File: config.mk
export PLATFORM = asap7
export DESIGN_NAME = vga_timing_gen
export DESIGN_NICKNAME = d
export VERILOG_FILES = /design/src/rtl/vga_timing_gen.sv
export SDC_FILE = /design/constraint.sdc
export NUM_CORES = 1
export LEC_CHECK = 0
export ABC_AREA = 1
export BUFFER_PORTS_ARGS = -buffer_cell BUFx3_ASAP7_75t_R
export CORE_MARGIN = 1
export CORE_UTILIZATION = 30
export CORNER = TC
export DETAILED_ROUTE_END_ITERATION = 12
export HOLD_SLACK_MARGIN = 8.0
export PLACE_DENSITY = 0.46
export REMOVE_ABC_BUFFERS = 1
export SYNTH_ARGS = -nofsm -noshare
export SYNTH_HDL_FRONTEND = slang
export SYNTH_SLANG_ARGS = --single-unit
File: constraint.sdc
# times in ps, capacitances in fF
create_clock -name clk -period 410 [get_ports clk]
set_input_delay 61.5 -clock clk [delete_from_list [all_inputs] [get_ports clk]]
set_output_delay 61.5 -clock clk [all_outputs]
set_load 2 [all_outputs]
File: src/rtl/vga_timing_gen.sv
// Parametrised video timing generator.
// Produces pixel-tick, sync, data-enable and line/frame/vblank strobes for any
// timing set. Sync/DE/strobes pass through an alignment pipe of PIPE_DELAY
// pixel ticks, so x/y lead them and can serve as a frame-buffer fetch address.

module vga_timing_gen #(
    parameter int unsigned H_ACTIVE        = 640,
    parameter int unsigned H_FP            = 16,
    parameter int unsigned H_SYNC          = 96,
    parameter int unsigned H_BP            = 48,
    parameter int unsigned V_ACTIVE        = 480,
    parameter int unsigned V_FP            = 10,
    parameter int unsigned V_SYNC          = 2,
    parameter int unsigned V_BP            = 33,
    parameter int unsigned SYNC_ACTIVE_LOW = 1,
    parameter int unsigned PIX_DIV         = 1,
    parameter int unsigned PIPE_DELAY      = 0,
    parameter int unsigned COORD_W         = 10
) (
    input  logic               clk,
    input  logic               reset,
    input  logic               en,
    output logic               pix_tick,
    output logic               h_sync,
    output logic               v_sync,
    output logic               de,
    output logic [COORD_W-1:0] x_pixel,
    output logic [COORD_W-1:0] y_pixel,
    output logic               line_start,
    output logic               frame_start,
    output logic               vblank_start,
    output logic [15:0]        frame_count
);

    localparam int unsigned H_TOTAL      = H_ACTIVE + H_FP + H_SYNC + H_BP;
    localparam int unsigned V_TOTAL      = V_ACTIVE + V_FP + V_SYNC + V_BP;
    localparam int unsigned H_SYNC_FIRST = H_ACTIVE + H_FP;
    localparam int unsigned H_SYNC_LAST  = H_ACTIVE + H_FP + H_SYNC - 1;
    localparam int unsigned V_SYNC_FIRST = V_ACTIVE + V_FP;
    localparam int unsigned V_SYNC_LAST  = V_ACTIVE + V_FP + V_SYNC - 1;
    localparam int unsigned DIV_W        = 4;
    localparam int unsigned FC_W         = 16;
    localparam logic        SYNC_IDLE    = (SYNC_ACTIVE_LOW != 0) ? 1'b1 : 1'b0;

    // One alignment-pipe entry; hs/vs hold the output pin level directly.
    typedef struct packed {
        logic de;
        logic hs;
        logic vs;
        logic ls;
        logic fs;
        logic vbs;
    } stage_t;

    localparam stage_t STAGE_IDLE = {1'b0, SYNC_IDLE, SYNC_IDLE, 3'b000};

    logic [DIV_W-1:0]   div_q;
    logic               div_last;
    logic [COORD_W-1:0] h_q;
    logic [COORD_W-1:0] v_q;
    logic               h_last;
    logic               v_last;
    stage_t             dec;
    stage_t             stg     [0:PIPE_DELAY];
    stage_t             pipe_in [0:PIPE_DELAY];

    assign div_last = (div_q == DIV_W'(PIX_DIV - 1));
    assign h_last   = (h_q == COORD_W'(H_TOTAL - 1));
    assign v_last   = (v_q == COORD_W'(V_TOTAL - 1));

    // Pixel-clock-enable divider; stopping rewinds it so restart is aligned.
    always_ff @(posedge clk) begin
        if (reset || !en) begin
            div_q    <= '0;
            pix_tick <= 1'b0;
        end else begin
            pix_tick <= div_last;
            div_q    <= div_last ? '0 : div_q + DIV_W'(1);
        end
    end

    // Raster position, fetch coordinates and completed-frame count.
    always_ff @(posedge clk) begin
        if (reset) begin
            h_q         <= '0;
            v_q         <= '0;
            x_pixel     <= '0;
            y_pixel     <= '0;
            frame_count <= '0;
        end else if (!en) begin
            h_q     <= '0;
            v_q     <= '0;
            x_pixel <= '0;
            y_pixel <= '0;
        end else if (pix_tick) begin
            x_pixel <= h_q;
            y_pixel <= v_q;
            h_q     <= h_last ? '0 : h_q + COORD_W'(1);
            if (h_last) begin
                v_q <= v_last ? '0 : v_q + COORD_W'(1);
            end
            if (h_last && v_last) begin
                frame_count <= frame_count + FC_W'(1);
            end
        end
    end

    // Decode of the current raster position into pipe-entry form.
    always_comb begin
        dec     = STAGE_IDLE;
        dec.de  = (h_q < COORD_W'(H_ACTIVE)) && (v_q < COORD_W'(V_ACTIVE));
        dec.hs  = ((h_q >= COORD_W'(H_SYNC_FIRST)) && (h_q <= COORD_W'(H_SYNC_LAST)))
                  ? ~SYNC_IDLE : SYNC_IDLE;
        dec.vs  = ((v_q >= COORD_W'(V_SYNC_FIRST)) && (v_q <= COORD_W'(V_SYNC_LAST)))
                  ? ~SYNC_IDLE : SYNC_IDLE;
        dec.ls  = (h_q == '0);
        dec.fs  = (h_q == '0) && (v_q == '0);
        dec.vbs = (h_q == '0) && (v_q == COORD_W'(V_ACTIVE));
    end

    // Value each pipe stage loads on the next pixel tick.
    always_comb begin
        for (int unsigned i = 0; i <= PIPE_DELAY; i++) begin
            pipe_in[i] = STAGE_IDLE;
        end
        pipe_in[0] = dec;
        for (int unsigned i = 1; i <= PIPE_DELAY; i++) begin
            pipe_in[i] = stg[i-1];
        end
    end

    // Alignment pipe plus one-clk strobes marking what the final stage just took.
    always_ff @(posedge clk) begin
        if (reset || !en) begin
            for (int unsigned i = 0; i <= PIPE_DELAY; i++) begin
                stg[i] <= STAGE_IDLE;
            end
            line_start   <= 1'b0;
            frame_start  <= 1'b0;
            vblank_start <= 1'b0;
        end else begin
            line_start   <= pix_tick && pipe_in[PIPE_DELAY].ls;
            frame_start  <= pix_tick && pipe_in[PIPE_DELAY].fs;
            vblank_start <= pix_tick && pipe_in[PIPE_DELAY].vbs;
            if (pix_tick) begin
                for (int unsigned i = 0; i <= PIPE_DELAY; i++) begin
                    stg[i] <= pipe_in[i];
                end
            end
        end
    end

    assign de     = stg[PIPE_DELAY].de;
    assign h_sync = stg[PIPE_DELAY].hs;
    assign v_sync = stg[PIPE_DELAY].vs;

endmodule
File: asap7_excerpts/config.mk
# From asap7/config.mk (excerpt)
# A value set with ?= is a default, which the design's own settings replace.
export DONT_USE_CELLS          = *x1p*_ASAP7* *xp*_ASAP7*
export DONT_USE_CELLS          += SDF* ICG*
export MIN_ROUTING_LAYER       ?= M2
export MIN_CLK_ROUTING_LAYER   ?= M4
export MAX_ROUTING_LAYER       ?= M7
File: asap7_excerpts/tech.lef
# From asap7/lef/asap7_tech_1x_201209.lef (excerpt)
LAYER M1
  TYPE ROUTING ;
  DIRECTION VERTICAL ;
  PITCH 0.036 ;
  WIDTH 0.018 ;
END M1
LAYER M2
  TYPE ROUTING ;
  DIRECTION HORIZONTAL ;
  WIDTH 0.018 ;
  PITCH 0.045 0.036 ;
END M2
LAYER M3
  TYPE ROUTING ;
  DIRECTION VERTICAL ;
  PITCH 0.036 ;
  WIDTH 0.018 ;
END M3
LAYER M4
  TYPE ROUTING ;
  DIRECTION HORIZONTAL ;
  PITCH 0.048 ;
  WIDTH 0.024 ;
END M4
LAYER M5
  TYPE ROUTING ;
  DIRECTION VERTICAL ;
  PITCH 0.048 ;
  WIDTH 0.024 ;
END M5
LAYER M6
  TYPE ROUTING ;
  DIRECTION HORIZONTAL ;
  PITCH 0.064 ;
  WIDTH 0.032 ;
END M6
LAYER M7
  TYPE ROUTING ;
  DIRECTION VERTICAL ;
  PITCH 0.064 ;
  WIDTH 0.032 ;
  TYPE ROUTING ;
  DIRECTION VERTICAL ;
END M7
# From asap7/lef/asap7sc7p5t_28_R_1x_220121a.lef (excerpt)
SITE asap7sc7p5t
  CLASS CORE ;
  SIZE 0.054 BY 0.270 ;
END asap7sc7p5t
File: asap7_excerpts/setRC.tcl
# From asap7/setRC.tcl (excerpt)
# kohm/um and fF/um, for estimates until the routed wires are extracted.
set_layer_rc -layer M2 -resistance 4.62311E-02 -capacitance 1.84542E-01
set_layer_rc -layer M3 -resistance 3.63251E-02 -capacitance 1.53955E-01
set_layer_rc -layer M4 -resistance 2.03083E-02 -capacitance 1.89434E-01
set_layer_rc -layer M5 -resistance 1.93005E-02 -capacitance 1.71593E-01
set_layer_rc -layer M6 -resistance 1.18619E-02 -capacitance 1.76146E-01
set_layer_rc -layer M7 -resistance 1.25311E-02 -capacitance 1.47030E-01
set_wire_rc -signal -resistance 3.23151E-02 -capacitance 1.73323E-01
set_wire_rc -clock -resistance 5.13971E-02 -capacitance 1.44549E-01
File: asap7_excerpts/cells.lib
/* Excerpt of the cell library that the flow read, with its values unchanged. Cells: for some kinds
   of gate, the type with the most instances after synthesis of the first run. Some cells of the
   worst setup path after layout of the first run are included. Some of that path's arcs have their
   delay table, with only the index points near the path's slews and loads. All files have the units
   and conditions of the first. Everything else is left out. */
/* asap7/lib/NLDM/asap7sc7p5t_AO_RVT_TT_nldm_211120.lib.gz */
library (asap7sc7p5t_AO_RVT_TT_nldm_211120) {
  delay_model : table_lookup;
  capacitive_load_unit (1,ff);
  leakage_power_unit : "1pW";
  time_unit : "1ps";
  voltage_unit : "1V";
  nom_temperature : 25;
  nom_voltage : 0.7;
  operating_conditions (PVT_0P7V_25C) {
    process : 1;
    temperature : 25;
    voltage : 0.7;
  }
  lu_table_template (delay_template_7x7_x1) {
    variable_1 : input_net_transition;
    variable_2 : total_output_net_capacitance;
  }
  cell (AOI21x1_ASAP7_75t_R) {
    area : 0.11664;
    pin (Y) {
      direction : output;
      function : "(!A1 * !B) + (!A2 * !B)";
      timing () {
        related_pin : "A1";
        timing_sense : negative_unate;
        timing_type : combinational;
        cell_fall (delay_template_7x7_x1) {
          index_1 ("20, 40, 80");
          index_2 ("0.36, 0.72");
          values ( \
            "10.8871, 12.3065", \
            "13.9507, 15.9235", \
            "17.9599, 20.5863" \
          );
        }
      }
    }
    pin (A1) {
      direction : input;
      capacitance : 1.11252;
    }
    pin (A2) {
      direction : input;
      capacitance : 0.963289;
    }
    pin (B) {
      direction : input;
      capacitance : 1.13437;
    }
  }
}
/* asap7/lib/NLDM/asap7sc7p5t_INVBUF_RVT_TT_nldm_220122.lib.gz */
library (asap7sc7p5t_INVBUF_RVT_TT_nldm_211120) {
  cell (INVx1_ASAP7_75t_R) {
    area : 0.04374;
    leakage_power () {
      value : 51.1588;
    }
    pin (Y) {
      direction : output;
      function : "!A";
    }
    pin (A) {
      direction : input;
      capacitance : 0.619928;
    }
  }
}
/* asap7/lib/NLDM/asap7sc7p5t_SEQ_RVT_TT_nldm_220123.lib */
library (asap7sc7p5t_SEQ_RVT_TT_nldm_220123) {
  lu_table_template (delay_template_7x7) {
    variable_1 : input_net_transition;
    variable_2 : total_output_net_capacitance;
  }
  cell (DFFHQNx1_ASAP7_75t_R) {
    area : 0.2916;
    leakage_power () {
      value : 229.737;
    }
    pin (QN) {
      direction : output;
      function : "IQN";
      timing () {
        related_pin : "CLK";
        timing_sense : non_unate;
        timing_type : rising_edge;
        cell_rise (delay_template_7x7) {
          index_1 ("20, 40");
          index_2 ("2.88, 5.76, 11.52");
          values ( \
            "64.6866, 77.9935, 101.628", \
            "70.0953, 83.3979, 107.046" \
          );
        }
      }
    }
    pin (CLK) {
      direction : input;
      capacitance : 0.474736;
    }
    pin (D) {
      direction : input;
      capacitance : 0.558822;
    }
    ff (IQN,IQNN) {
      clocked_on : "CLK";
      next_state : "!D";
    }
  }
}
/* asap7/lib/NLDM/asap7sc7p5t_SIMPLE_RVT_TT_nldm_211120.lib.gz */
library (asap7sc7p5t_SIMPLE_RVT_TT_nldm_211120) {
  lu_table_template (delay_template_7x7_x1) {
    variable_1 : input_net_transition;
    variable_2 : total_output_net_capacitance;
  }
  cell (NAND2x1_ASAP7_75t_R) {
    area : 0.08748;
    leakage_power () {
      value : 91.2355;
    }
    pin (Y) {
      direction : output;
      function : "(!A) + (!B)";
    }
    pin (A) {
      direction : input;
      capacitance : 0.990183;
    }
    pin (B) {
      direction : input;
      capacitance : 0.990331;
    }
  }
  cell (NAND3x2_ASAP7_75t_R) {
    area : 0.2916;
    pin (Y) {
      direction : output;
      function : "(!A) + (!B) + (!C)";
      timing () {
        related_pin : "A";
        timing_sense : negative_unate;
        timing_type : combinational;
        cell_rise (delay_template_7x7_x1) {
          index_1 ("20, 40");
          index_2 ("11.52, 23.04, 46.08");
          values ( \
            "36.3726, 59.4762, 105.506", \
            "43.3951, 66.7025, 112.613" \
          );
        }
      }
    }
    pin (A) {
      direction : input;
      capacitance : 2.64384;
    }
    pin (B) {
      direction : input;
      capacitance : 2.58437;
    }
    pin (C) {
      direction : input;
      capacitance : 2.38467;
    }
  }
  cell (NOR2x1_ASAP7_75t_R) {
    area : 0.08748;
    leakage_power () {
      value : 82.0628;
    }
    pin (Y) {
      direction : output;
      function : "(!A * !B)";
      timing () {
        related_pin : "B";
        timing_sense : negative_unate;
        timing_type : combinational;
        cell_fall (delay_template_7x7_x1) {
          index_1 ("20, 40, 80");
          index_2 ("1.44, 2.88, 5.76");
          values ( \
            "14.8341, 19.867, 29.299", \
            "19.5744, 26.2043, 36.3938", \
            "25.9605, 35.1044, 48.7026" \
          );
        }
      }
    }
    pin (A) {
      direction : input;
      capacitance : 1.00136;
    }
    pin (B) {
      direction : input;
      capacitance : 1.01718;
    }
  }
}
# Cells and area after synthesis of the first run, for the excerpt's cell types
# synth_cell_usage
cell	n	area_um2
INVx1	71	3.106
DFFHQNx1	67	19.537
NAND2x1	46	4.024
NOR2x1	40	3.499
AOI21x1	25	2.916
NAND3x2	3	0.875
types not in the excerpt (25)	166	18.677
total	418	52.634

# Slew, load and delay along the final worst setup path of the first run
# With extracted wires. A load is pins plus wire; the timer also models wire resistance, so a delay can differ from the table's value at that load.
# layout_path_start
path_kind	reg2reg
launch_clock_arrival_ps	62.8
# layout_arcs
cell	arc	edges	wire_delay_in_ps	input_transition_ps	fanout	load_fF	arc_delay_ps
DFFHQNx1	CLK->QN	rise->rise	0.0	22.1	4	5.88	78.7
NOR2x2	A->Y	rise->fall	0.9	63.6	1	2.09	23.7
NAND2x2	B->Y	fall->rise	0.2	23.6	2	3.31	18.7
NOR2x1	B->Y	rise->fall	0.4	24.6	1	2.75	20.7
NAND3x2	A->Y	fall->rise	0.2	26.8	14	15.87	44.4
NOR2x2	A->Y	rise->fall	6.7	90.8	10	12.09	53.5
NAND2x1	B->Y	fall->rise	2.4	64.1	1	1.20	25.5
AOI21x1	A1->Y	rise->fall	0.1	27.3	1	0.67	13.4
# layout_path_end
arrival_time_ps	352.2
required_ps	468.4
setup_slack_ps	116.2

==> metrics.md, run 1 <==
| Metric | Value |
|---|---|
| Asr flop ratio synth | 0 |
| Drt pass-1 iters | 3 |
| Final Max Tran Viols | 0 |
| Setup crit start | h_q[0] |
| CTS Buf Count | 9 |
| First-pass GRT wire length | around 1.6 mm |
| Register area share after synthesis | 0.371 |
| Final Critical Period | 294 ps |
| # hold bufs at CTS | 0 |
| Crit-path slowest cell | DFFHQNx1 |
| FP Rows | 48 |
| Worst Path Arrival | 352 ps |
| Tcrit/Tclk final | 0.717 |
| Power Density | ~5900 nW/um2 |
| Switching share of power | 0.239 |
| Remaining DRCs | 0 |
| Reg power frac | 0.544 |
| Setup ws final | 116 ps |
| RR Endpoint | frame_count[9] |
| Max-Slew Margin vs Limit | 0.568 |
| Critical-path maximum fanout | 14 |
| Via count | 3,281 |
| Post-CTS setup buffers | 0 |
| Clock Latency Late Sink | 65 ps |
| Crit-path cells | NOR2x2 -> NAND2x2 -> NOR2x1 -> NAND3x2 -> NOR2x2 -> NAND2x1 -> AOI21x1 |
| Status | completed |
| CP most frequent cell | NOR2x2 |
| Clock power share | 0.426 |
| Initial Utilization | 0.308 |
| CTS tree | done |
| Setup TNS | 0 ps |
| CP max stage delay | 79 ps |
| Die X-Extent | ~15 um |
| Routed len/inst | around 1.7 um |
| PortBufs | 45 |
| Die area | 232 um2 |
| RSZ-0062 raised after global routing | no |
| Final number of hold-violating endpoints | 0 |
| Fraction of layout cells with a size suffix above 1 | 0.281 |
| Number of routed nets with antenna violations | 0 |
| Crit path depth | 7 |
| Core Box Area | between 150 and 200 um2 |
| 1st-iter DRT viols | 44 |
| Maximum VDD drop | 1.71 mV |
| FMAX | 3400 MHz |
| Avg Inst Size Synth | 0.126 um2 |
| CP startpoint kind | register |
| Clk slew on worst S/H paths | 24 ps |
| NetSw | 85.2 uW |
| Netlist cell types | 31 |
| H-tree Lvls | 3 |
| Routability congestion estimate | about 0.52 |
| Total Nets Final | roughly 470 |
| Register bit total from synthesis | 67 |
| Synth-to-layout area growth | 14.5% |
| Ys Warns | 1 |
| Logic pwr share | 0.030 |
| Post-Syn Area | roughly 53 um2 |
| Slew @ Worst Pin | 138 ps |
| Internal power | 271 uW |
| Die Ht | ~15 um |
| Crit path capture | frame_count[9] |
| CP required | 468 ps |
| Endpoint class of the critical path | register |
| I/O pins | 46 |
| Clock Sinks | 67 |
| Max Clock Skew | 4.70 ps |
| R2R depth | 7 |
| Worst hold path class | primary input to register |
| Root Buffer | BUFx4 |
| Antenna cell count | 0 |
| Static Leak | 0.0560 uW |
| Clock Path Buffers | 2 |
| Global route overflow | 0 |
| Setup slack, reg-to-reg | 116 ps |
| Max-cap viol count | 0 |
| Largest net degree at the start of global routing | 23 |
| Vias in the first global route | approximately 3,300 |
| CTS resizes | 0 |
| Dpl ws | 106 ps |
| Crit Path Category | register to register |
| Vias per std cell | 5.81 |
| R2r startpoint | h_q[0] |
| Dpl hpwl | 735 um |
| Top Family by Delay on Critical Path | simple AND/OR/NAND/NOR gates |
| Mapped Cells | 418 |
| Worst path bufs/invs | 0 |
| Count of final setup violators | 0 |
| Fill cells | 822 |
| Routed WL | 971 um |
| Post-synth top flop | DFFHQNx1 |
| Global Route Usage Sum | 0.0547 |
[registers in the layout, indices dropped and copies added (netlist names)]
signal        flops
vblank_start      1
y_pixel          10
pix_tick          1
x_pixel          10
div_q             4
h_q              10
v_q              10
stg               3
line_start        1
frame_start       1
frame_count      16
[layout make-up]
class / count / area [um2] / share of cell area
Sequential cell: 67 / 19.5 / 0.324
Clock buffer: 12 / 1.53 / 0.0254
Timing Repair Buffer: 47 / 4.11 / 0.0682
Tap cell: 96 / 2.80 / 0.0465
Inverter: 79 / 3.62 / 0.0600
Multi-Input combinational cell: 260 / 28.3 / 0.470
Clock inverter: 4 / 0.350 / 0.00581
[how the worst min path moves through the flow]
stage	slack (ps)	endpoint	cells past startpoint	start
floorplan	51	div_q[3]	1	div_q[3]
global placement	53	div_q[3]	1	div_q[3]
detailed placement	53	div_q[3]	1	div_q[3]
CTS	20	frame_count[10]	2	reset
global route	18	frame_count[10]	2	reset
finish	22	frame_count[8]	2	reset
[per-layer routing]
metal | vias up | wire, um | GRT usage
M6 | 0 | 0 | 0
M7 | - | 0 | 0
M2 | 1742 | 441 | 0.123
M5 | 0 | 21 | 0.0147
M1 | 1411 | - | -
M4 | 24 | 74 | 0.0295
M3 | 104 | 433 | 0.101
[cells in the final DEF (no fill, tap or decap), drive strengths merged]
master / count
DFFHQN: 67
INV: 83
NOR2: 54
XOR2: 15
AOI21: 25
AOI22: 2
OAI21: 8
AND4: 3
AND3: 18
AO22: 19
OR3: 8
BUF: 59
AO21: 20
OA211: 1
AND2: 14
OR4: 2
OA21: 7
NAND2: 52
NAND3: 7
AND5: 2
NOR3: 3
[cells in the mapped netlist (4+ instances only)]
| master | n | area share |
|---|---|---|
| NOR2x2 | 14 | 0.039 |
| XOR2x2 | 15 | 0.046 |
| INVx1 | 71 | 0.059 |
| OAI21x1 | 8 | 0.018 |
| AOI21x1 | 25 | 0.055 |
| AND3x1 | 18 | 0.030 |
| NOR2x1 | 40 | 0.066 |
| OA21x2 | 7 | 0.014 |
| NAND3x1 | 4 | 0.012 |
| OR3x1 | 8 | 0.013 |
| AND2x2 | 14 | 0.023 |
| DFFHQNx1 | 67 | 0.37 |
| NAND2x2 | 6 | 0.017 |
| AO21x1 | 20 | 0.033 |
| INVx2 | 6 | 0.0066 |
| BUFx2 | 6 | 0.0083 |
| NAND2x1 | 46 | 0.076 |
| AO22x1 | 18 | 0.045 |
[worst reg2reg max path: cells and delay by family, from the launching register on]
kind	cells	stage delay, ps
simple gates	6	197
flops	1	79
compound gates	1	13
[power by group through the flow]
stage / Clock [uW] / Combinational, uW / Sequential, uW
after floorplan: 0 / 6.90 / 202
after global placement: 0 / 11.0 / 202
after detailed placement: 0 / 10.9 / 202
after CTS: 155 / 11.0 / 194
after global routing: 161 / 11.4 / 193
final: 152 / 10.8 / 193
[cells by family after synthesis]
kind of cell	synth area share
AND/OR/NAND/NOR	0.317
XOR/XNOR	0.0457
AO/OA/AOI/OAI	0.175
flip-flops	0.371
buffers and inverters	0.0909
[stage by stage]
stage	util	std cells	hold slack (ps)	power, uW	cell area, um2
2_1_floorplan	-	406	51.4	209	51.5
3_3_place_gp	0.342	549	53.0	213	58.4
3_5_place_dp	0.342	549	53.4	213	58.4
4_1_cts	0.353	565	19.8	359	60.3
5_1_grt	0.353	565	18.1	366	60.3
6_report	0.353	565	22.3	356	60.3
Power figures use the tool's default switching activity.
==> run 2: changes to the inputs <==
--- a/config.mk
+++ b/config.mk
@@ -12,7 +12,7 @@
 export CORNER = TC
 export DETAILED_ROUTE_END_ITERATION = 12
 export HOLD_SLACK_MARGIN = 8.0
-export PLACE_DENSITY = 0.46
+export PLACE_DENSITY = 0.48
 export REMOVE_ABC_BUFFERS = 1
 export SYNTH_ARGS = -nofsm -noshare
 export SYNTH_HDL_FRONTEND = slang
==> constraint.sdc (replaced) <==
# times in ps, capacitances in fF
create_clock -name clk -period 250 [get_ports clk]
set_input_delay 37.5 -clock clk [delete_from_list [all_inputs] [get_ports clk]]
set_output_delay 37.5 -clock clk [all_outputs]
set_load 2 [all_outputs]
==> metrics.md, run 2 (synthesized netlist as in run 1, its figures left out) <==
| Metric | Value |
|---|---|
| Status | completed |
| Clock Sinks | between 60 and 70 |
| Drt pass-1 iters | 2 |
| 1st-iter DRT viols | 49 |
| Synth-to-layout area growth | 22.1% |
| Worst path bufs/invs | 1 |
| Max-Slew Margin vs Limit | 0.745 |
| Max Clock Skew | 3.20 ps |
| H-tree Lvls | 3 |
| Routability congestion estimate | between 0.5 and 0.6 |
| Worst Path Arrival | 301 ps |
| First-pass GRT wire length | 1.61 mm |
| Fill cells | roughly 840 |
| Final Instance Area | roughly 64 um2 |
| Clk slew on worst S/H paths | about 21 ps |
| FP Rows | 48 |
| Remaining DRCs | 0 |
| RR Endpoint | frame_count[11] |
| Crit Path Category | register to register |
| M3 wire length | 471 um |
| Setup ws final | between 6 and 7 ps |
| # hold bufs at CTS | 0 |
| Power Density | 8180 nW/um2 |
| Crit-path cells | NOR2x1 -> BUFx3 -> NAND2x1 -> NOR2x1 -> NAND3x1 -> NOR2x2 -> AOI21x1 -> NOR2x2 |
| R2R depth | 8 |
| Tcrit/Tclk final | 0.973 |
| Commonest non-fill, non-tap cell in the layout | BUFx3 |
| Dpl hpwl | ~800 um |
| Largest Register | frame_count |
| Cell depth of the worst hold path | 4 |
| DRT M2 WL | between 400 and 500 um |
| Clock Path Buffers | 2 |
| Dpl cell area | 61.8 um2 |
| Global Route Usage Sum | 0.0556 |
| Clock Latency Late Sink | between 60 and 70 ps |
| Maximum VDD drop | around 1.9 mV |
| Root Buffer | BUFx4 |
| Origin of the worst min-delay path | reset |
| CP required | 308 ps |
| Total Nets Final | 516 |
| CP max stage delay | 70 ps |
| Fraction of layout cells with a size suffix above 1 | 0.350 |
| RSZ-0062 raised after global routing | yes |
| Number of routed nets with antenna violations | 0 |
| Initial Utilization | 0.308 |
| CP startpoint kind | register |
| CTS Buf Count | 9 |
| PortBufs | 45 |
| Final number of hold-violating endpoints | 0 |
| Dpl ws | 6.76 ps |
| Die X-Extent | between 15 and 20 um |
| Endpoint class of the critical path | register |
| Final Max Tran Viols | 0 |
| Hold EP | frame_count[0] |
| I/O pins | 46 |
| Top Family by Delay on Critical Path | simple AND/OR/NAND/NOR gates |
| Critical-path maximum fanout | 6 |
| Vias in the first global route | between 3,000 and 4,000 |
| Routed len/inst | 1.67 um |
| Hold slack final | 13.6 ps |
| Die area | ~230 um2 |
| Max reg flops | 16 |
| Most frequent cells in the layout | BUFx3 (92), INVx1 (71), DFFHQNx1 (67) |
| Max-cap viol count | 0 |
| Via count | 3,528 |
| R2r startpoint | v_q[2] |
| FMAX | 4110 MHz |
| Crit-path slowest cell | DFFHQNx1 |
| Die Ht | 15.2 um |
| Vias per std cell | 5.77 |
| Setup slack, reg-to-reg | 7 ps |
| Global route overflow | 0 |
| Final Util | 0.376 |
| Largest net degree at the start of global routing | 23 |
| Final Critical Period | 243 ps |
| CTS tree | done |
| Count of final setup violators | 0 |
| Static Leak | roughly 0.065 uW |
| M4 wire length | 52 um |
| Antenna cell count | 0 |
| Slew @ Worst Pin | 81.7 ps |
| Core Box Area | 171 um2 |
| Worst hold path class | primary input to register |
| Routed WL | 1.02 mm |
[run 2: worst register-to-register path: cells and delay by family, from the launching register on]
kind                   cells  stage delay (ps)
AOI/OAI and AO/OA          1               25
buffers and inverters      1               27
DFF                        1               70
and+or+nand+nor            6              117
[run 2: how the worst max path moves through the flow]
stage | start | end | slack, ps | cells after the start
finish | v_q[2] | frame_count[11] | 7 | 8
global route | h_q[3] | frame_count[14] | -2 | 8
CTS | v_q[2] | frame_count[8] | 3 | 7
detailed placement | h_q[3] | frame_count[10] | 7 | 7
global placement | v_q[2] | v_q[6] | 10 | 7
floorplan | h_q[0] | frame_count[10] | -12 | 7
[run 2: what timing repair did]
item / in CTS / in global routing
endpoints found under the setup margin: 0 / 18
resized for setup: 0 / 6
setup buffers: 0 / 9
[run 2: layer usage]
layer,share of wire,global-route usage,vias up
M7,0,0,-
M4,0.051,0.0177,30
M3,0.46,0.106,115
M5,0.030,0.0229,0
M1,-,-,1507
M2,0.46,0.125,1876
M6,0,0,0
[run 2: per-stage QoR]
step                      setup TNS (ps)  instances  total power [uW]
after floorplan                     -157        406               342
after global placement                 0        588               351
after detailed placement               0        588               351
after CTS                              0        601               530
after global routing               -4.85        611               541
final                                  0        611               526
[run 2: area by class of cell]
type	instances	area [um2]	area share
multi-input combinational	261	28.6	0.445
sequential	67	19.5	0.304
tap	96	2.80	0.0435
clock buffer	13	1.25	0.0195
inverter	79	3.63	0.0565
timing repair buffer	95	8.49	0.132
[run 2: power by group]
part / switching (uW) / internal [uW] / leakage, uW / total, uW
Sequential: 0.775 / 317 / 0.0146 / 317
Clock: 104 / 83.6 / 0.00142 / 188
Combinational: 13.7 / 6.82 / 0.0492 / 20.5
==> run 3: changes to the inputs <==
--- a/config.mk
+++ b/config.mk
@@ -12,6 +12,7 @@
 export CORNER = TC
 export DETAILED_ROUTE_END_ITERATION = 12
 export HOLD_SLACK_MARGIN = 8.0
+export MAX_ROUTING_LAYER = M5
 export PLACE_DENSITY = 0.48
 export REMOVE_ABC_BUFFERS = 1
 export SYNTH_ARGS = -nofsm -noshare
==> metrics.md, run 3 (synthesized netlist as in run 1, its figures left out) <==
| Metric | Value |
|---|---|
| Logic pwr share | 0.037 |
| 1st-iter DRT viols | 67 |
| Hold slack final | 14.9 ps |
| Setup crit start | h_q[3] |
| Total Nets Final | 510 |
| Clock Path Buffers | 2 |
| Crit-path cells | NOR2x2 -> NAND2x2 -> NOR2x1 -> NAND3x2 -> INVx3 -> AO21x1 -> AOI21x1 |
| NetSw | 126 uW |
| Maximum VDD drop | 2.11 mV |
| CP startpoint kind | register |
| Global Route Usage Sum | 0.0758 |
| Worst hold path class | primary input to register |
| Max Clock Skew | 4.78 ps |
| Slew @ Worst Pin | 83.4 ps |
| First-pass GRT wire length | 1.68 mm |
| Commonest non-fill, non-tap cell in the layout | BUFx3 |
| Fill cells | 878 |
| Endpoint class of the critical path | register |
| Largest Register | frame_count |
| Max reg flops | 16 |
| Via count | 3,429 |
| Power, Total | 554 uW |
| Routability congestion estimate | 0.551 |
| CTS resizes | 0 |
| Routed len/inst | 1.69 um |
| CTS tree | done |
| Reg power frac | 0.573 |
| Routed WL | 1.02 mm |
| Power Density | 8690 nW/um2 |
| Max-cap viol count | 0 |
| Dpl hpwl | between 800 and 900 um |
| Count of final setup violators | 0 |
| Vias per std cell | between 5 and 6 |
| Internal power | 428 uW |
| Worst path bufs/invs | 1 |
| Setup TNS | 0 ps |
| Origin of the worst min-delay path | reset |
| Largest net degree at the start of global routing | 23 |
| Final number of hold-violating endpoints | 0 |
| Clock power share | 0.390 |
| Top Family by Delay on Critical Path | simple AND/OR/NAND/NOR gates |
| R2r startpoint | h_q[3] |
| Global route overflow | 0 |
| PortBufs | 45 |
| I/O pins | 46 |
| Clock Sinks | 67 |
| Clock Latency Late Sink | 64 ps |
| Die X-Extent | 15.2 um |
| Number of routed nets with antenna violations | 0 |
| Final Max Tran Viols | 0 |
| RSZ-0062 raised after global routing | yes |
| Tcrit/Tclk final | 0.974 |
| Initial Utilization | 0.308 |
| CP max stage delay | just under 70 ps |
| R2R depth | 7 |
| Clk slew on worst S/H paths | 23 ps |
| Static Leak | 0.0639 uW |
| Dpl cell area | 61.9 um2 |
| Fraction of layout cells with a size suffix above 1 | 0.339 |
| Remaining DRCs | 0 |
| Final Instance Area | 63.7 um2 |
| FMAX | 4110 MHz |
| Vias in the first global route | 3,484 |
| Drt pass-1 iters | 2 |
| Most frequent cells in the layout | BUFx3 (90), INVx1 (71), DFFHQNx1 (67) |
| Worst Path Arrival | 293 ps |
| H-tree Lvls | 3 |
| Die Ht | 15.2 um |
| CTS Buf Count | 9 |
| Cell depth of the worst hold path | 4 |
| Crit path depth | 7 |
| Die area | 232 um2 |
| CP required | between 200 and 300 ps |
| Max-Slew Margin vs Limit | 0.739 |
| Final Critical Period | 244 ps |
| Switching share of power | 0.227 |
| FP Rows | 48 |
| Core Box Area | 171 um2 |
| Status | completed |
| Crit Path Category | register to register |
| Final Util | 0.373 |
| Root Buffer | BUFx4 |
| Synth-to-layout area growth | 21.0% |
| Antenna cell count | 0 |
| Critical-path maximum fanout | 12 |
| Crit-path slowest cell | DFFHQNx1 |
## run 3: through the flow
stage / cells / worst slack [ps]
2_1_floorplan: 406 / -11.7
3_5_place_dp: 589 / 7.44
4_1_cts: 603 / 1.66
6_report: 606 / 6.44
5_1_grt: 606 / -4.33
3_3_place_gp: 589 / 9.52
## run 3: worst paths after layout
check	endpoint	slack, ps
worst max-delay path	frame_count[9]	6
worst min-delay path	frame_count[0]	15
worst max register to register	frame_count[9]	6
worst min register to register	div_q[3]	53
## run 3: per-layer routing
layer	vias to the layer above	share of wire	wire length, um	global-route usage
M2	1813	0.45	465	0.132
M4	24	0.052	53	0.0249
M6	0	0	0	-
M3	97	0.47	480	0.113
M7	-	0	0	-
M1	1495	-	-	-
M5	0	0.022	22	0.0148
## run 3: layout make-up
cell class / instances / area (um2) / share of cell area
clock buffers: 13 / 1.47 / 0.0231
well taps: 96 / 2.80 / 0.0440
inverters: 79 / 3.62 / 0.0568
clock inverters: 1 / 0.0729 / 0.00114
flip-flops and latches: 67 / 19.5 / 0.307
repair buffers: 90 / 7.87 / 0.124
multi-input cells: 260 / 28.3 / 0.445
## run 3: tightest hold or removal path: cells and delay by family
family | cells | cell delay (ps)
buffers and inverters | 2 | 33
AO/OA/AOI/OAI | 1 | 11
AND/OR/NAND/NOR | 1 | 9
## run 3: power groups by stage
stage / Sequential [uW] / Combinational, uW / Clock [uW]
2_1_floorplan: 331 / 11.3 / 0
3_3_place_gp: 330 / 20.8 / 0
3_5_place_dp: 330 / 21.0 / 0
4_1_cts: 317 / 21.0 / 222
5_1_grt: 317 / 22.0 / 232
6_report: 317 / 20.7 / 216
## run 3: what timing repair did
item / in CTS / in global routing
hold buffers: 0 / 0
setup buffers: 0 / 3
endpoints found under the setup margin: 0 / 20
